**src/rtl/serial_add_ctrl.sv**
```systemverilog
// Bit-serial add/subtract controller: one full-adder cell is stepped LSB-first
// across WIDTH bit positions with a registered carry. Result, carry-out and
// signed overflow are published at completion with a one-cycle done pulse.
module serial_add_ctrl #(
  parameter int unsigned WIDTH = 8
) (
  input  logic             clk,
  input  logic             rst_n,
  input  logic             start,
  input  logic             sub,
  input  logic [WIDTH-1:0] a_in,
  input  logic [WIDTH-1:0] b_in,
  output logic             busy,
  output logic             done,
  output logic [WIDTH-1:0] sum,
  output logic             cout,
  output logic             ovf
);

  localparam int unsigned CW = $clog2(WIDTH + 1);

  typedef enum logic [1:0] {
    IDLE = 2'd0,
    RUN  = 2'd1,
    DONE = 2'd2
  } state_t;

  state_t         state, state_nxt;
  logic [WIDTH-1:0] a_sh, b_sh, res_sh;
  logic             carry;
  logic [CW-1:0]    cnt;

  logic             s_bit, c_bit, last_bit;
  logic [WIDTH-1:0] res_nxt;

  // Full-adder cell and the next value of the result shift register.
  // Shift-then-overwrite-MSB keeps WIDTH=1 legal (no [WIDTH-1:1] slice).
  always_comb begin
    s_bit    = a_sh[0] ^ b_sh[0] ^ carry;
    c_bit    = (a_sh[0] & b_sh[0]) | (a_sh[0] & carry) | (b_sh[0] & carry);
    last_bit = (cnt == CW'(WIDTH - 1));
    res_nxt  = res_sh >> 1;
    res_nxt[WIDTH-1] = s_bit;
  end

  // State register.
  always_ff @(posedge clk or negedge rst_n) begin
    if (!rst_n) state <= IDLE;
    else        state <= state_nxt;
  end

  // Next-state logic and status outputs.
  always_comb begin
    state_nxt = state;
    busy      = 1'b0;
    done      = 1'b0;
    case (state)
      IDLE: if (start) state_nxt = RUN;
      RUN: begin
        busy = 1'b1;
        if (last_bit) state_nxt = DONE;
      end
      DONE: begin
        done      = 1'b1;
        state_nxt = IDLE;
      end
      default: state_nxt = IDLE;
    endcase
  end

  // Operand capture, serial stepping and result publication.
  always_ff @(posedge clk or negedge rst_n) begin
    if (!rst_n) begin
      a_sh   <= '0;
      b_sh   <= '0;
      res_sh <= '0;
      carry  <= 1'b0;
      cnt    <= '0;
      sum    <= '0;
      cout   <= 1'b0;
      ovf    <= 1'b0;
    end else begin
      case (state)
        IDLE: begin
          if (start) begin
            a_sh  <= a_in;
            b_sh  <= sub ? ~b_in : b_in;
            carry <= sub;
            cnt   <= '0;
          end
        end
        RUN: begin
          a_sh   <= a_sh >> 1;
          b_sh   <= b_sh >> 1;
          res_sh <= res_nxt;
          carry  <= c_bit;
          cnt    <= cnt + CW'(1);
          if (last_bit) begin
            sum  <= res_nxt;
            cout <= c_bit;
            ovf  <= carry ^ c_bit;
          end
        end
        default: ;
      endcase
    end
  end

endmodule

```
**config.mk**
```make
export PLATFORM = asap7
export DESIGN_NAME = serial_add_ctrl
export DESIGN_NICKNAME = d
export VERILOG_FILES = /design/src/rtl/serial_add_ctrl.sv
export SDC_FILE = /design/constraint.sdc
export NUM_CORES = 1
export LEC_CHECK = 0
export BUFFER_PORTS_ARGS = -buffer_cell BUFx2_ASAP7_75t_R
export CAP_MARGIN = 0
export CORE_AREA = 1 1 8.7 8.9
export CORNER = TC
export DETAILED_ROUTE_END_ITERATION = 8
export DIE_AREA = 0 0 9.7 9.9
export PLACE_DENSITY_LB_ADDON = 0.05
export SLEW_MARGIN = 15
export SYNTH_ARGS = -nofsm -noshare
export SYNTH_HDL_FRONTEND = slang
export SYNTH_SLANG_ARGS = --single-unit
```
**constraint.sdc**
```tcl
# times in ps, capacitances in fF
create_clock -name clk -period 360 [get_ports clk]
set_input_delay 36 -clock clk [delete_from_list [all_inputs] [get_ports clk]]
set_output_delay 36 -clock clk [all_outputs]
set_load 0.5 [all_outputs]
```
**asap7_excerpts/config.mk**
```make
# From asap7/config.mk (excerpt)
# A value set with ?= is a default, which the design's own settings replace.
export DONT_USE_CELLS          = *x1p*_ASAP7* *xp*_ASAP7*
export DONT_USE_CELLS          += SDF* ICG*
export IO_PLACER_H             ?= M4
export IO_PLACER_V             ?= M5
export MIN_ROUTING_LAYER       ?= M2
export MIN_CLK_ROUTING_LAYER   ?= M4
export MAX_ROUTING_LAYER       ?= M7
```
**asap7_excerpts/tech.lef**
```lef
# From asap7/lef/asap7_tech_1x_201209.lef (excerpt)
LAYER M1
  TYPE ROUTING ;
  DIRECTION VERTICAL ;
  PITCH 0.036 ;
  WIDTH 0.018 ;
END M1
LAYER M2
  TYPE ROUTING ;
  DIRECTION HORIZONTAL ;
  WIDTH 0.018 ;
  PITCH 0.045 0.036 ;
END M2
LAYER M3
  TYPE ROUTING ;
  DIRECTION VERTICAL ;
  PITCH 0.036 ;
  WIDTH 0.018 ;
END M3
LAYER M4
  TYPE ROUTING ;
  DIRECTION HORIZONTAL ;
  PITCH 0.048 ;
  WIDTH 0.024 ;
END M4
LAYER M5
  TYPE ROUTING ;
  DIRECTION VERTICAL ;
  PITCH 0.048 ;
  WIDTH 0.024 ;
END M5
LAYER M6
  TYPE ROUTING ;
  DIRECTION HORIZONTAL ;
  PITCH 0.064 ;
  WIDTH 0.032 ;
END M6
LAYER M7
  TYPE ROUTING ;
  DIRECTION VERTICAL ;
  PITCH 0.064 ;
  WIDTH 0.032 ;
  TYPE ROUTING ;
  DIRECTION VERTICAL ;
END M7
# From asap7/lef/asap7sc7p5t_28_R_1x_220121a.lef (excerpt)
SITE asap7sc7p5t
  CLASS CORE ;
  SIZE 0.054 BY 0.270 ;
END asap7sc7p5t
```
**asap7_excerpts/setRC.tcl**
```tcl
# From asap7/setRC.tcl (excerpt)
# Resistance in kohm and capacitance in fF, per um of wire. Final timing uses extracted values instead.
set_layer_rc -layer M2 -resistance 4.62311E-02 -capacitance 1.84542E-01
set_layer_rc -layer M3 -resistance 3.63251E-02 -capacitance 1.53955E-01
set_layer_rc -layer M4 -resistance 2.03083E-02 -capacitance 1.89434E-01
set_layer_rc -layer M5 -resistance 1.93005E-02 -capacitance 1.71593E-01
set_layer_rc -layer M6 -resistance 1.18619E-02 -capacitance 1.76146E-01
set_layer_rc -layer M7 -resistance 1.25311E-02 -capacitance 1.47030E-01
set_wire_rc -signal -resistance 3.23151E-02 -capacitance 1.73323E-01
set_wire_rc -clock -resistance 5.13971E-02 -capacitance 1.44549E-01
```
**asap7_excerpts/cells.lib**
```liberty
/* Excerpt of the cell library that the flow read, with its values unchanged. It holds, for a
   selection of cell families, the type with the most instances after synthesis of the first run. It
   also covers part of the worst setup path after synthesis of the first run. Some of that path's
   arcs have their delay table, with only the index points near the path's slews and loads. Of an
   arc's conditions, only those that set its delay on the path are kept. Units and nominal
   conditions, the same in each file, are given once. Other cells, attributes and tables are
   omitted. */
/* asap7/lib/NLDM/asap7sc7p5t_AO_RVT_TT_nldm_211120.lib.gz */
library (asap7sc7p5t_AO_RVT_TT_nldm_211120) {
  delay_model : table_lookup;
  capacitive_load_unit (1,ff);
  leakage_power_unit : "1pW";
  time_unit : "1ps";
  voltage_unit : "1V";
  nom_temperature : 25;
  nom_voltage : 0.7;
  operating_conditions (PVT_0P7V_25C) {
    process : 1;
    temperature : 25;
    voltage : 0.7;
  }
  lu_table_template (delay_template_7x7_x1) {
    variable_1 : input_net_transition;
    variable_2 : total_output_net_capacitance;
  }
  cell (AOI21x1_ASAP7_75t_R) {
    area : 0.11664;
    leakage_power () {
      value : 126.959;
    }
    pin (Y) {
      direction : output;
      function : "(!A1 * !B) + (!A2 * !B)";
      timing () {
        related_pin : "B";
        timing_sense : negative_unate;
        timing_type : combinational;
        when : "(A1 * !A2)";
        cell_rise (delay_template_7x7_x1) {
          index_1 ("5, 10, 20");
          index_2 ("0.36, 0.72");
          values ( \
            "8.80199, 10.2761", \
            "10.3047, 11.7541", \
            "13.0771, 14.8806" \
          );
        }
      }
    }
    pin (A1) {
      direction : input;
      capacitance : 1.11252;
    }
    pin (A2) {
      direction : input;
      capacitance : 0.963289;
    }
    pin (B) {
      direction : input;
      capacitance : 1.13437;
    }
  }
}
/* asap7/lib/NLDM/asap7sc7p5t_INVBUF_RVT_TT_nldm_220122.lib.gz */
library (asap7sc7p5t_INVBUF_RVT_TT_nldm_211120) {
  lu_table_template (delay_template_7x7_x1) {
    variable_1 : input_net_transition;
    variable_2 : total_output_net_capacitance;
  }
  cell (BUFx6f_ASAP7_75t_R) {
    area : 0.1458;
    pin (Y) {
      direction : output;
      function : "A";
      timing () {
        related_pin : "A";
        timing_sense : positive_unate;
        timing_type : combinational;
        cell_fall (delay_template_7x7_x1) {
          index_1 ("20, 40");
          index_2 ("5.76, 11.52, 23.04");
          values ( \
            "23.4789, 27.2467, 33.9522", \
            "29.6023, 33.501, 40.2615" \
          );
        }
      }
    }
    pin (A) {
      direction : input;
      capacitance : 1.20287;
    }
  }
  cell (INVx1_ASAP7_75t_R) {
    area : 0.04374;
    leakage_power () {
      value : 51.1588;
    }
    pin (Y) {
      direction : output;
      function : "!A";
    }
    pin (A) {
      direction : input;
      capacitance : 0.619928;
    }
  }
}
/* asap7/lib/NLDM/asap7sc7p5t_SEQ_RVT_TT_nldm_220123.lib */
library (asap7sc7p5t_SEQ_RVT_TT_nldm_220123) {
  lu_table_template (delay_template_7x7) {
    variable_1 : input_net_transition;
    variable_2 : total_output_net_capacitance;
  }
  cell (DFFASRHQNx1_ASAP7_75t_R) {
    area : 0.37908;
    leakage_power () {
      value : 288.555;
    }
    pin (QN) {
      direction : output;
      function : "IQN";
      timing () {
        related_pin : "CLK";
        timing_sense : non_unate;
        timing_type : rising_edge;
        cell_fall (delay_template_7x7) {
          index_1 ("5, 10");
          index_2 ("0.72, 1.44, 2.88, 5.76");
          values ( \
            "52.3163, 58.133, 67.2161, 80.6453", \
            "54.0278, 59.8579, 68.9454, 82.3745" \
          );
        }
      }
    }
    pin (CLK) {
      direction : input;
      capacitance : 0.462899;
    }
    pin (D) {
      direction : input;
      capacitance : 0.561679;
    }
    pin (RESETN) {
      direction : input;
      capacitance : 0.73979;
    }
    pin (SETN) {
      direction : input;
      capacitance : 1.07945;
    }
    ff (IQN,IQNN) {
      clear : "!SETN";
      clocked_on : "CLK";
      next_state : "!D";
      preset : "!RESETN";
    }
  }
}
/* asap7/lib/NLDM/asap7sc7p5t_SIMPLE_RVT_TT_nldm_211120.lib.gz */
library (asap7sc7p5t_SIMPLE_RVT_TT_nldm_211120) {
  lu_table_template (delay_template_7x7_x1) {
    variable_1 : input_net_transition;
    variable_2 : total_output_net_capacitance;
  }
  cell (AND2x2_ASAP7_75t_R) {
    area : 0.08748;
    pin (Y) {
      direction : output;
      function : "(A * B)";
      timing () {
        related_pin : "B";
        timing_sense : positive_unate;
        timing_type : combinational;
        cell_fall (delay_template_7x7_x1) {
          index_1 ("10, 20, 40");
          index_2 ("1.44, 2.88, 5.76");
          values ( \
            "20.6979, 23.8095, 29.1045", \
            "24.3725, 27.4639, 32.7735", \
            "30.8326, 34.0313, 39.3245" \
          );
        }
      }
    }
    pin (A) {
      direction : input;
      capacitance : 0.483326;
    }
    pin (B) {
      direction : input;
      capacitance : 0.526322;
    }
  }
  cell (OR3x1_ASAP7_75t_R) {
    area : 0.08748;
    pin (Y) {
      direction : output;
      function : "(A) + (B) + (C)";
      timing () {
        related_pin : "A";
        timing_sense : positive_unate;
        timing_type : combinational;
        cell_fall (delay_template_7x7_x1) {
          index_1 ("20, 40");
          index_2 ("1.44, 2.88, 5.76");
          values ( \
            "33.2429, 39.1567, 49.4658", \
            "38.7962, 44.7739, 55.0552" \
          );
        }
      }
    }
    pin (A) {
      direction : input;
      capacitance : 0.591509;
    }
    pin (B) {
      direction : input;
      capacitance : 0.553062;
    }
    pin (C) {
      direction : input;
      capacitance : 0.553348;
    }
  }
  cell (OR4x2_ASAP7_75t_R) {
    area : 0.11664;
    pin (Y) {
      direction : output;
      function : "(A) + (B) + (C) + (D)";
      timing () {
        related_pin : "D";
        timing_sense : positive_unate;
        timing_type : combinational;
        cell_fall (delay_template_7x7_x1) {
          index_1 ("10, 20, 40");
          index_2 ("2.88, 5.76, 11.52");
          values ( \
            "51.2015, 58.6112, 70.5957", \
            "53.0483, 60.4721, 72.4576", \
            "56.423, 63.8221, 75.8434" \
          );
        }
      }
    }
    pin (A) {
      direction : input;
      capacitance : 0.594252;
    }
    pin (B) {
      direction : input;
      capacitance : 0.551577;
    }
    pin (C) {
      direction : input;
      capacitance : 0.548324;
    }
    pin (D) {
      direction : input;
      capacitance : 0.565738;
    }
  }
}
```
==> Cells and area after synthesis of the first run, for the excerpt's cell types <==
{ "synth_cell_usage": {"columns": ["cell_type", "n", "area_um2"], "rows": [
  ["DFFASRHQNx1", 40, 15.163],
  ["AOI21x1", 29, 3.383],
  ["INVx1", 26, 1.137],
  ["AND2x2", 10, 0.875],
  ["OR3x1", 10, 0.875],
  ["BUFx6f", 1, 0.146],
  ["OR4x2", 1, 0.117],
  ["other types (21)", 72, 7.698],
  ["total", 189, 29.393]
]} }

==> Cell delays on the worst setup path before layout of the first run <==
Ideal clock, no wire load.
{ "synth_launch": {"kind": "register -> register", "launch_clock_arrival_ps": 0.0} }
{ "synth_arcs": {"columns": ["cell_type", "arc", "edges", "input_transition_ps", "load_fF", "cell_delay_ps", "t_out_ps"], "rows": [
  ["DFFASRHQNx1", "CLK to QN", "rise to fall", 0.0, 2.82, 65.1, 65.1],
  ["OR3x1", "A to Y", "fall to fall", 37.7, 1.60, 38.8, 103.9],
  ["OR4x2", "D to Y", "fall to fall", 18.4, 4.02, 55.7, 159.6],
  ["BUFx6f", "A to Y", "fall to fall", 26.6, 6.28, 25.8, 185.4],
  ["AND2x2", "B to Y", "fall to fall", 12.3, 1.13, 20.9, 206.3],
  ["AOI21x1", "B to Y", "fall to rise", 9.3, 0.56, 10.9, 217.2]
]} }
{ "synth_capture": {"arrival_ps": 217.2, "required_ps": 334.3, "slack_ps": 117.1} }

==> run_results.csv, run 1 <==
group,metric,value,unit
outcome,outcome,"finished clean",
clocking,worst_setup_hold_path_clk_slew,37,ps
flow_run,drv.max_cap_violation_count,0,
setup_path,register_to_register_setup_slack,77,ps
power_and_ir_drop,net_switching_fraction_of_the_power,37.0,%
layout,non_filler_instance_count_after_layout,319,
logic_synthesis,synth_simple_gate_area_share,11.6,%
drt,initialDrtViolationCount,48,
drt,drt_pass1_iterations,2,
placement,gp_congestion,0.531,
placement,dp_slack,80.6,ps
clocking,clk-insertion-delay-late,54,ps
logic_synthesis,syn_avg_cell_area,0.156,um^2
timing,grt_setup_unrepaired,"false",
layout,layout_common_cells,"DFFASRHQNx1_ASAP7_75t_R, TIEHIx1_ASAP7_75t_R, BUFx2_ASAP7_75t_R",
placement,estimated_wirelength_of_the_detail_placed_design,350,um
timing,achievable-frequency,3140,MHz
global_routing,grt_pass1_vias,1885,
logic_synthesis,largest_family_of_logic_cells_by_synthesized_area,"compound AO/OA/AOI/OAI gates",
layout,n_fill_cell,338,
logic_synthesis,yosysWarningCount,1,
power_and_ir_drop,share_seq_of_total_power,41.9,%
clocking,cts.sink_count,40,
timing,timing.final.setup_violations,0,
logic_synthesis,synth.lib_cells_used.distinct,28,
timing,fin_crit,319,ps
floorplan,design.portCount,32,
timing,max_slew_margin,45.0,%
timing,hold-worst-slack,9.47,ps
drt,detail_route.vias_per_cell,6.10,
clocking,cts.repair.resized,0,
timing,timing.final.ws_setup,41.2,ps
floorplan,floorplan.die.width,9.70,um
floorplan,core,58.0,um^2
layout,antenna-diode-count,0,
power_and_ir_drop,vdd_ir_drop_max,3320,uV
layout,areaGrowthSynthToFinish,20.3,%
floorplan,die_y,9.90,um
timing,final_max_tran_viols,0,
setup_path,timing.rr.start,"state[1]",
clocking,cts_made_buffers,5,
logic_synthesis,synth_area_leaders,"DFFASRHQNx1_ASAP7_75t_R, AOI21x1_ASAP7_75t_R, INVx1_ASAP7_75t_R, XNOR2x2_ASAP7_75t_R, AND3x1_ASAP7_75t_R",
timing,clock-skew-final,5.06,ps
setup_path,critPathRequiredTime,324,ps
timing,slew_at_the_pin_with_the_worst_max_slew_slack,176,ps
logic_synthesis,synth-seq-area-share,51.6,%
global_routing,grt_pass1_wl,827,um
logic_synthesis,synthXorXnorAreaFrac,4.91,%
clocking,post_cts.repair.setup_buffers,0,
power_and_ir_drop,p_comb_share,47.0,%
setup_path,critical_path.endpoint_type,"output pin",
layout,post_route_cells_drive_above_1_share,31.9,%
logic_synthesis,synthesis.area,29.4,um^2
drt,via_count,1945,
power_and_ir_drop,internal_power,0.413,mW
power_and_ir_drop,pwr_density_cell,18500,nW/um^2
logic_synthesis,synth-seq-cells,40,
setup_path,crit_fanout,12,
timing,post-route-period-util,88.6,%
global_routing,gr-usage-all-layers,6.55,%
power_and_ir_drop,total_power,0.655,mW
power_and_ir_drop,p_leak,21.3,nW
drt,antenna_violating_nets_post_route,0,
clocking,clock_path_buffers,2,
power_and_ir_drop,switching_power,0.243,mW
setup_path,critical_path_arrival,283,ps
global_routing,grt_remaining_overflow,0,
placement,placed_cells,311,
clocking,tritoncts,"built",
global_routing,grt_start_max_net_pins,41,
layout,finish.net_count,283,
placement,port_buffers,31,
logic_synthesis,synth_adder_area_share,0.694,%
timing,hold_viol,0,
setup_path,start_kind,"flop",
floorplan,initial_utilization,50.7,%
setup_path,regToRegEndpoint,"cnt[3]",
clocking,htree_num_levels,2,
clocking,cts_hold_buf,0,
setup_path,setup.worst_path.class,"reg -> out",
drt,detail_route.wirelength,486,um
worst_hold_path,hold_path_class,"in -> async",
power_and_ir_drop,power_frac_clock,11.1,%
floorplan,std_cell_rows,28,
clocking,cts_root_buf,"BUFx2_ASAP7_75t_R",
timing,fin_setup_tns,0,ps
drt,routed_wire_length_per_instance,1.52,um
drt,detail_route.drc_violations,0,
setup_path,worst-r2r-cell-count,4,
logic_synthesis,share_of_the_synthesized_area_in_the_top_cell_type,51.6,%
logic_synthesis,netlist.top_cell.by_area,"DFFASRHQNx1_ASAP7_75t_R",
floorplan,fp.dieArea,96.0,um^2
logic_synthesis,synth_compound_area_share,23.8,%
logic_synthesis,netlist_instances,189,
final cells by class:
cell class,instances,area [um^2],area share [%]
clock buffer,7,0.642,1.81
clock inverter,1,0.0729,0.206
inverter,29,1.36,3.83
multi-input combinational,110,12.1,34.1
sequential,40,15.2,42.9
tap,56,1.63,4.62
tie,40,1.75,4.95
timing repair buffer,36,2.70,7.63
per-stage QoR:
step	cell area, um^2	util [%]
after floorplan	31.1	-
after global placement	34.7	59.8
after detailed placement	34.7	59.8
after CTS	35.4	61.0
after global routing	35.4	61.0
final	35.4	61.0
how the worst max path moves through the flow:
| stage | endpoint | cells past startpoint | slack [ps] | start |
|---|---|---|---|---|
| 2_1_floorplan | sum[7] | 5 | 117 | cnt[0] |
| 3_3_place_gp | cnt[3] | 4 | 83 | state[1] |
| 3_5_place_dp | cnt[3] | 4 | 81 | state[1] |
| 4_1_cts | busy | 4 | 43 | state[0] |
| 5_1_grt | busy | 4 | 30 | state[0] |
| 6_report | busy | 4 | 41 | state[0] |
sequential cells by signal, indices dropped and copies added, names as in the netlist:
register  count
a_sh          8
b_sh          8
sum           8
res_sh        7
cnt           4
state         2
carry         1
cout          1
ovf           1
cells in the mapped netlist (all sizes together):
master	number
OA211	8
AO21	7
AOI21	29
AO221	1
AND2	10
OR4	1
OAI21	3
XOR2	2
NOR2	1
AO22	1
OR3	10
OR2	1
BUF	9
XNOR2	7
INV	29
AO32	7
NAND2	3
DFFASRHQN	40
AND3	12
TIEHI	1
OA21	6
FA	1
critical path, cell delays in order, from the launching register on:
cell and delay (ps):
DFFASRHQNx1_ASAP7_75t_R 66, INVx1_ASAP7_75t_R 43, NAND2x2_ASAP7_75t_R 56, INVx2_ASAP7_75t_R 31
BUFx2_ASAP7_75t_R 28
metal layers:
layer | wire (um) | track usage [%] | vias up
M1 | - | - | 742
M2 | 191 | 13.9 | 1109
M3 | 241 | 13.1 | 72
M4 | 36 | 2.81 | 22
M5 | 17 | 2.29 | 0
M6 | 0 | 0 | 0
M7 | 0 | 0 | -
logic make-up (layout without fill, tap and decap cells):
kind of cell / after synthesis / after routing
AO/OA/AOI/OAI: 62 / 62
XOR/XNOR: 9 / 9
adder cells (fa/ha/maj): 1 / 1
buffers and inverters: 38 / 73
flip-flops: 40 / 40
other: 1 / 40
AND/OR/NAND/NOR: 38 / 38
power groups by stage:
stage / logic [mW] / clock network (mW) / registers [mW]
6_report: 0.308 / 0.0726 / 0.275
5_1_grt: 0.325 / 0.0772 / 0.280
4_1_cts: 0.310 / 0.0735 / 0.276
3_5_place_dp: 0.310 / 0 / 0.280
3_3_place_gp: 0.306 / 0 / 0.281
2_1_floorplan: 0.266 / 0 / 0.271
Note: power is estimated with default switching activity, not from simulation.
==> run 2, diff against run 1 <==
- ABC_AREA: not set -> 1
- CORE_AREA: 1 1 8.7 8.9 -> 1 1 8.6 8.8
- DIE_AREA: 0 0 9.7 9.9 -> 0 0 9.6 9.8
- SLEW_MARGIN: 15 -> not set
==> run_results.csv, run 2 <==
group,metric,value,unit
outcome,outcome,"finished clean",
clocking,cts_hold_buf,8,
setup_path,worst_path_largest_cell_delay,87,ps
power_and_ir_drop,pwr_density_cell,17300,nW/um^2
layout,reg_top3,"a_sh (8), b_sh (8), sum (8)",
global_routing,grt_remaining_overflow,0,
floorplan,fp.dieArea,94.1,um^2
drt,routed_wire_length_per_instance,1.40,um
clocking,htree_num_levels,2,
global_routing,gr-usage-all-layers,7.25,%
setup_path,critPathRequiredTime,324,ps
drt,initialDrtViolationCount,39,
layout,mostFrequentLayoutCell,"BUFx2_ASAP7_75t_R",
clocking,cts.repair.resized,0,
logic_synthesis,yosysWarningCount,1,
logic_synthesis,yosysMostFrequentCell,"DFFASRHQNx1_ASAP7_75t_R",
drt,wl_m3,256,um
global_routing,grt_pass1_wl,870,um
power_and_ir_drop,vdd_ir_drop_max,4340,uV
logic_synthesis,netlist_instances,228,
drt,top_layer_used,"M5",
setup_path,critical_path_arrival,287,ps
floorplan,initial_utilization,58.6,%
layout,antenna-diode-count,0,
clocking,cts_made_buffers,5,
logic_synthesis,synth-seq-cells,40,
placement,estimated_wirelength_of_the_detail_placed_design,366,um
logic_synthesis,synthesis.area,33.5,um^2
clocking,tritoncts,"built",
setup_path,start_kind,"flop",
logic_synthesis,syn_avg_cell_area,0.147,um^2
timing,final_max_tran_viols,0,
clocking,clk-insertion-delay-late,54,ps
timing,timing.final.setup_violations,0,
timing,clock-skew-final,5.62,ps
placement,port_buffers,31,
setup_path,critical-path-slowest-cell,"DFFASRHQNx1_ASAP7_75t_R",
drt,antenna_violating_nets_post_route,0,
logic_synthesis,ys_top_cells_by_count,"DFFASRHQNx1_ASAP7_75t_R, INVx1_ASAP7_75t_R, OAI21x1_ASAP7_75t_R",
setup_path,critical_path.endpoint_type,"output pin",
logic_synthesis,synth_area_leaders,"DFFASRHQNx1_ASAP7_75t_R, OAI21x1_ASAP7_75t_R, NOR2x1_ASAP7_75t_R, NAND2x1_ASAP7_75t_R, NAND3x1_ASAP7_75t_R",
layout,post_route_cells_drive_above_1_share,25.7,%
floorplan,die_y,9.80,um
clocking,cts.sink_count,40,
setup_path,setup.worst_path.class,"reg -> out",
timing,hold_viol,0,
drt,wl_m2,189,um
drt,detail_route.vias_per_cell,5.72,
clocking,cts_root_buf,"BUFx2_ASAP7_75t_R",
clocking,worst_setup_hold_path_clk_slew,36,ps
drt,via_count,2077,
drt,detail_route.wirelength,507,um
drt,detail_route.drc_violations,0,
timing,achievable-frequency,3100,MHz
timing,fin_crit,323,ps
worst_hold_path,hold_path_class,"in -> reg",
timing,fin_setup_tns,0,ps
drt,wl_m4,38,um
floorplan,floorplan.die.width,9.60,um
logic_synthesis,synth.lib_cells_used.distinct,27,
setup_path,bufs_and_invs_on_worst_path,3,
timing,grt_setup_unrepaired,"false",
layout,post-route-util,69.6,%
logic_synthesis,netlist.top_cell.by_area,"DFFASRHQNx1_ASAP7_75t_R",
placement,gp_congestion,0.530,
floorplan,design.portCount,32,
logic_synthesis,share_of_the_synthesized_area_in_the_top_cell_type,45.2,%
floorplan,core,57.2,um^2
logic_synthesis,fraction_of_registers_with_async_set_or_reset_after_synthesis,100,%
setup_path,crit_path_cell_trace,"INVx2, NOR2x2, BUFx6f, BUFx2",
global_routing,grt_pass1_vias,1991,
drt,drt_pass1_iterations,2,
power_and_ir_drop,p_leak,24.4,nW
layout,post-route-cell-area,39.8,um^2
logic_synthesis,synth-seq-area-share,45.2,%
timing,post-route-period-util,89.7,%
timing,slew_at_the_pin_with_the_worst_max_slew_slack,185,ps
placement,postPlaceCellArea,38.2,um^2
global_routing,grt_start_max_net_pins,41,
floorplan,std_cell_rows,28,
clocking,post_cts.repair.setup_buffers,0,
flow_run,drv.max_cap_violation_count,0,
setup_path,crit_fanout,21,
layout,areaGrowthSynthToFinish,18.7,%
timing,max_slew_margin,42.3,%
layout,layout_common_cells,"BUFx2_ASAP7_75t_R, DFFASRHQNx1_ASAP7_75t_R, TIEHIx1_ASAP7_75t_R",
logic_synthesis,synth_top_flop_cell,"DFFASRHQNx1_ASAP7_75t_R",
layout,finish.net_count,327,
clocking,clock_path_buffers,2,
setup_path,cp_top_family,"flip-flops",
==> run 2: cell count changes after synthesis, moves of 20 or more <==
cell	previous run	this run
AOI21x1_ASAP7_75t_R	29	1
NAND2x1_ASAP7_75t_R	2	22
NOR2x1_ASAP7_75t_R	1	23
OAI21x1_ASAP7_75t_R	3	35
==> run 2: area by class of cell <==
| type | instances | area, um^2 |
|---|---|---|
| Inverter | 39 | 1.79 |
| Clock buffer | 8 | 0.948 |
| Timing Repair Buffer | 42 | 3.22 |
| Sequential cell | 40 | 15.2 |
| Tap cell | 56 | 1.63 |
| Tie cell | 40 | 1.75 |
| Multi-Input combinational cell | 138 | 15.3 |
| Fill cell | 328 | 17.4 |
==> run 2: worst register-to-register path, stage by stage, from the launching register on <==
cell and delay [ps]:
DFFASRHQNx1_ASAP7_75t_R 87, INVx2_ASAP7_75t_R 17, NOR2x2_ASAP7_75t_R 57, INVx5_ASAP7_75t_R 48
OA21x2_ASAP7_75t_R 36, NOR2x1_ASAP7_75t_R 10
==> run 2: routing by layer <==
layer,vias up,GRT usage (%)
M1,817,-
M2,1153,16.0
M3,82,14.0
M4,25,2.91
M5,0,2.77
M6,0,0
M7,-,0
==> run 2: stage by stage <==
| step | std cells | total power [mW] | setup WS, ps | hold WS (ps) |
|---|---|---|---|---|
| 3_3_place_gp | 347 | 0.599 | 95.2 | 59.3 |
| 6_report | 363 | 0.688 | 37.0 | 4.56 |
| 3_5_place_dp | 347 | 0.603 | 91.2 | 59.4 |
| 2_1_floorplan | 267 | 0.569 | 143 | 14.8 |
| 5_1_grt | 363 | 0.715 | 26.4 | 2.93 |
| 4_1_cts | 363 | 0.691 | 37.7 | 3.73 |
==> run 2: worst paths after layout <==
| kind | slack [ps] | startpoint | cells after the start | end |
|---|---|---|---|---|
| max | 37 | state[1] | 4 | busy |
| min | 5 | b_in[7] | 3 | b_sh[7] |
| max reg2reg | 88 | state[1] | 5 | cnt[2] |
| min reg2reg | 58 | b_sh[7] | 1 | b_sh[7] |
| max in group asynchronous | 308 | rst_n | 1 | a_sh[2] |
| min in group asynchronous | 9 | rst_n | 1 | sum[6] |
==> run 2: power breakdown <==
| part | internal, mW | leakage [nW] | switching (mW) |
|---|---|---|---|
| clock | 0.0466 | 1.19 | 0.0429 |
| combinational | 0.139 | 16.4 | 0.213 |
| sequential | 0.210 | 6.74 | 0.0376 |
| total | 0.395 | 24.4 | 0.293 |
==> run 2: logic make-up after synthesis <==
kind of cell / share of synthesized area, %
adders and majority gates: 0.609
buffers and inverters: 9.09
and+or+nand+nor: 23.7
DFF: 45.2
other: 0.130
AOI/OAI and AO/OA: 16.4
xor gates and xnor gates: 4.78
==> run 3, diff against run 2 <==
- CORE_AREA: 1 1 8.6 8.8 -> 1 1 9 9.2
- DIE_AREA: 0 0 9.6 9.8 -> 0 0 10 10.2
==> run_results.csv, run 3 (synthesis gave the netlist of run 2 again) <==
group,metric,value,unit
timing,post-route-period-util,90.2,%
worst_hold_path,hold_path_class,"in -> reg",
layout,post_route_cells_drive_above_1_share,25.7,%
floorplan,fp.dieArea,102,um^2
layout,layout_common_cells,"BUFx2_ASAP7_75t_R, DFFASRHQNx1_ASAP7_75t_R, TIEHIx1_ASAP7_75t_R",
floorplan,initial_utilization,52.1,%
clocking,cts_made_buffers,5,
global_routing,grt_start_max_net_pins,41,
layout,multi_input_area,15.3,um^2
setup_path,setup.worst_path.class,"reg -> out",
placement,gp_congestion,0.515,
outcome,outcome,"finished clean",
clocking,cts_hold_buf,8,
power_and_ir_drop,switching_power,0.293,mW
clocking,tritoncts,"built",
floorplan,design.portCount,32,
power_and_ir_drop,p_comb_share,52.0,%
layout,n_fill_cell,382,
timing,timing.final.ws_setup,35.4,ps
power_and_ir_drop,share_seq_of_total_power,36.8,%
power_and_ir_drop,p_leak,23.7,nW
timing,achievable-frequency,3080,MHz
floorplan,die_y,10.2,um
global_routing,m3_resource_use_gr,13.3,%
timing,hold-worst-slack,4.51,ps
timing,clock-skew-final,5.78,ps
drt,detail_route.wirelength,523,um
floorplan,floorplan.die.width,10,um
layout,antenna-diode-count,0,
timing,timing.final.setup_violations,0,
drt,detail_route.vias_per_cell,5.67,
timing,final_max_tran_viols,0,
drt,drt_pass1_iterations,3,
placement,postPlaceCellArea,38.2,um^2
power_and_ir_drop,internal_power,0.374,mW
global_routing,gr-usage-all-layers,6.78,%
drt,via_count,2081,
setup_path,critical_path.endpoint_type,"output pin",
global_routing,grt_most_used_layer,"M2",
placement,dp_slack,98.2,ps
layout,seq_area,15.2,um^2
setup_path,critPathRequiredTime,324,ps
drt,routed_wire_length_per_instance,1.43,um
power_and_ir_drop,vdd_ir_drop_max,4180,uV
placement,estimated_wirelength_of_the_detail_placed_design,367,um
flow_run,drv.max_cap_violation_count,0,
clocking,cts.sink_count,40,
clocking,clock_path_buffers,2,
drt,initialDrtViolationCount,35,
clocking,post_cts.repair.setup_buffers,0,
placement,port_buffers,31,
layout,non_filler_instance_count_after_layout,367,
global_routing,use_m4,2.28,%
power_and_ir_drop,pwr_density_cell,16900,nW/um^2
timing,fin_crit,325,ps
timing,hold_viol,0,
layout,reg_top3,"a_sh (8), b_sh (8), sum (8)",
clocking,htree_num_levels,2,
setup_path,start_kind,"flop",
clocking,worst_setup_hold_path_clk_slew,36,ps
drt,detail_route.drc_violations,0,
floorplan,core,64.3,um^2
timing,max_slew_margin,44.8,%
drt,antenna_violating_nets_post_route,0,
global_routing,grt_remaining_overflow,0,
global_routing,grt_pass1_wl,873,um
layout,areaGrowthSynthToFinish,18.0,%
power_and_ir_drop,power_frac_clock,11.1,%
power_and_ir_drop,net_switching_fraction_of_the_power,43.9,%
timing,slew_at_the_pin_with_the_worst_max_slew_slack,177,ps
clocking,cts_root_buf,"BUFx2_ASAP7_75t_R",
placement,placed_cells,351,
clocking,clk-insertion-delay-late,54,ps
setup_path,register_to_register_setup_slack,100,ps
layout,post-route-cell-area,39.5,um^2
layout,finish.net_count,327,
setup_path,crit_fanout,26,
floorplan,std_cell_rows,30,
layout,mostFrequentLayoutCell,"BUFx2_ASAP7_75t_R",
clocking,cts.repair.resized,0,
timing,grt_setup_unrepaired,"false",
global_routing,grt_pass1_vias,2039,
global_routing,use_m2,15.0,%
timing,fin_setup_tns,0,ps
setup_path,critical_path_arrival,289,ps
## run 3: worst paths after layout
kind,cells after the start,from,end
setup / recovery,4,state[1],busy
hold / removal,3,b_in[7],b_sh[7]
setup reg to reg,5,state[1],a_sh[3]
hold reg to reg,1,b_sh[7],b_sh[7]
max in group asynchronous,1,rst_n,sum[4]
min in group asynchronous,1,rst_n,a_sh[2]
## run 3: per-layer routing
metal	part of all wire, %	routed length, um	vias up
M7	0	0	-
M1	-	-	817
M2	39	206	1155
M3	49	255	85
M5	4.6	24	0
M6	0	0	0
M4	7.1	37	24
## run 3: power by group through the flow
stage	registers, mW	clock network (mW)	logic, mW
6_report	0.245	0.0742	0.347
5_1_grt	0.249	0.0790	0.368
4_1_cts	0.246	0.0756	0.351
3_5_place_dp	0.250	0	0.349
3_3_place_gp	0.250	0	0.346
2_1_floorplan	0.247	0	0.322
## run 3: critical path, cell delays in order (launching register included)
cell	delay (ps)
DFFASRHQNx1_ASAP7_75t_R	86
INVx2_ASAP7_75t_R	17
NOR2x2_ASAP7_75t_R	33
BUFx3_ASAP7_75t_R	62
BUFx2_ASAP7_75t_R	34
## run 3: area by class of cell
type                    instances  share of cell area (%)
clock buffers                   7                    1.62
clock inverters                 1                   0.184
inverters                      39                    4.54
multi-input cells             138                    38.6
flip-flops and latches         40                    38.3
well taps                      60                    4.42
tie cells                      40                    4.42
repair buffers                 42                    7.85
## run 3: stage by stage
step	power [mW]	util [%]
after global placement	0.596	59.5
after CTS	0.673	61.5
after detailed placement	0.599	59.5
after floorplan	0.569	-
after global routing	0.696	61.5
final	0.666	61.5
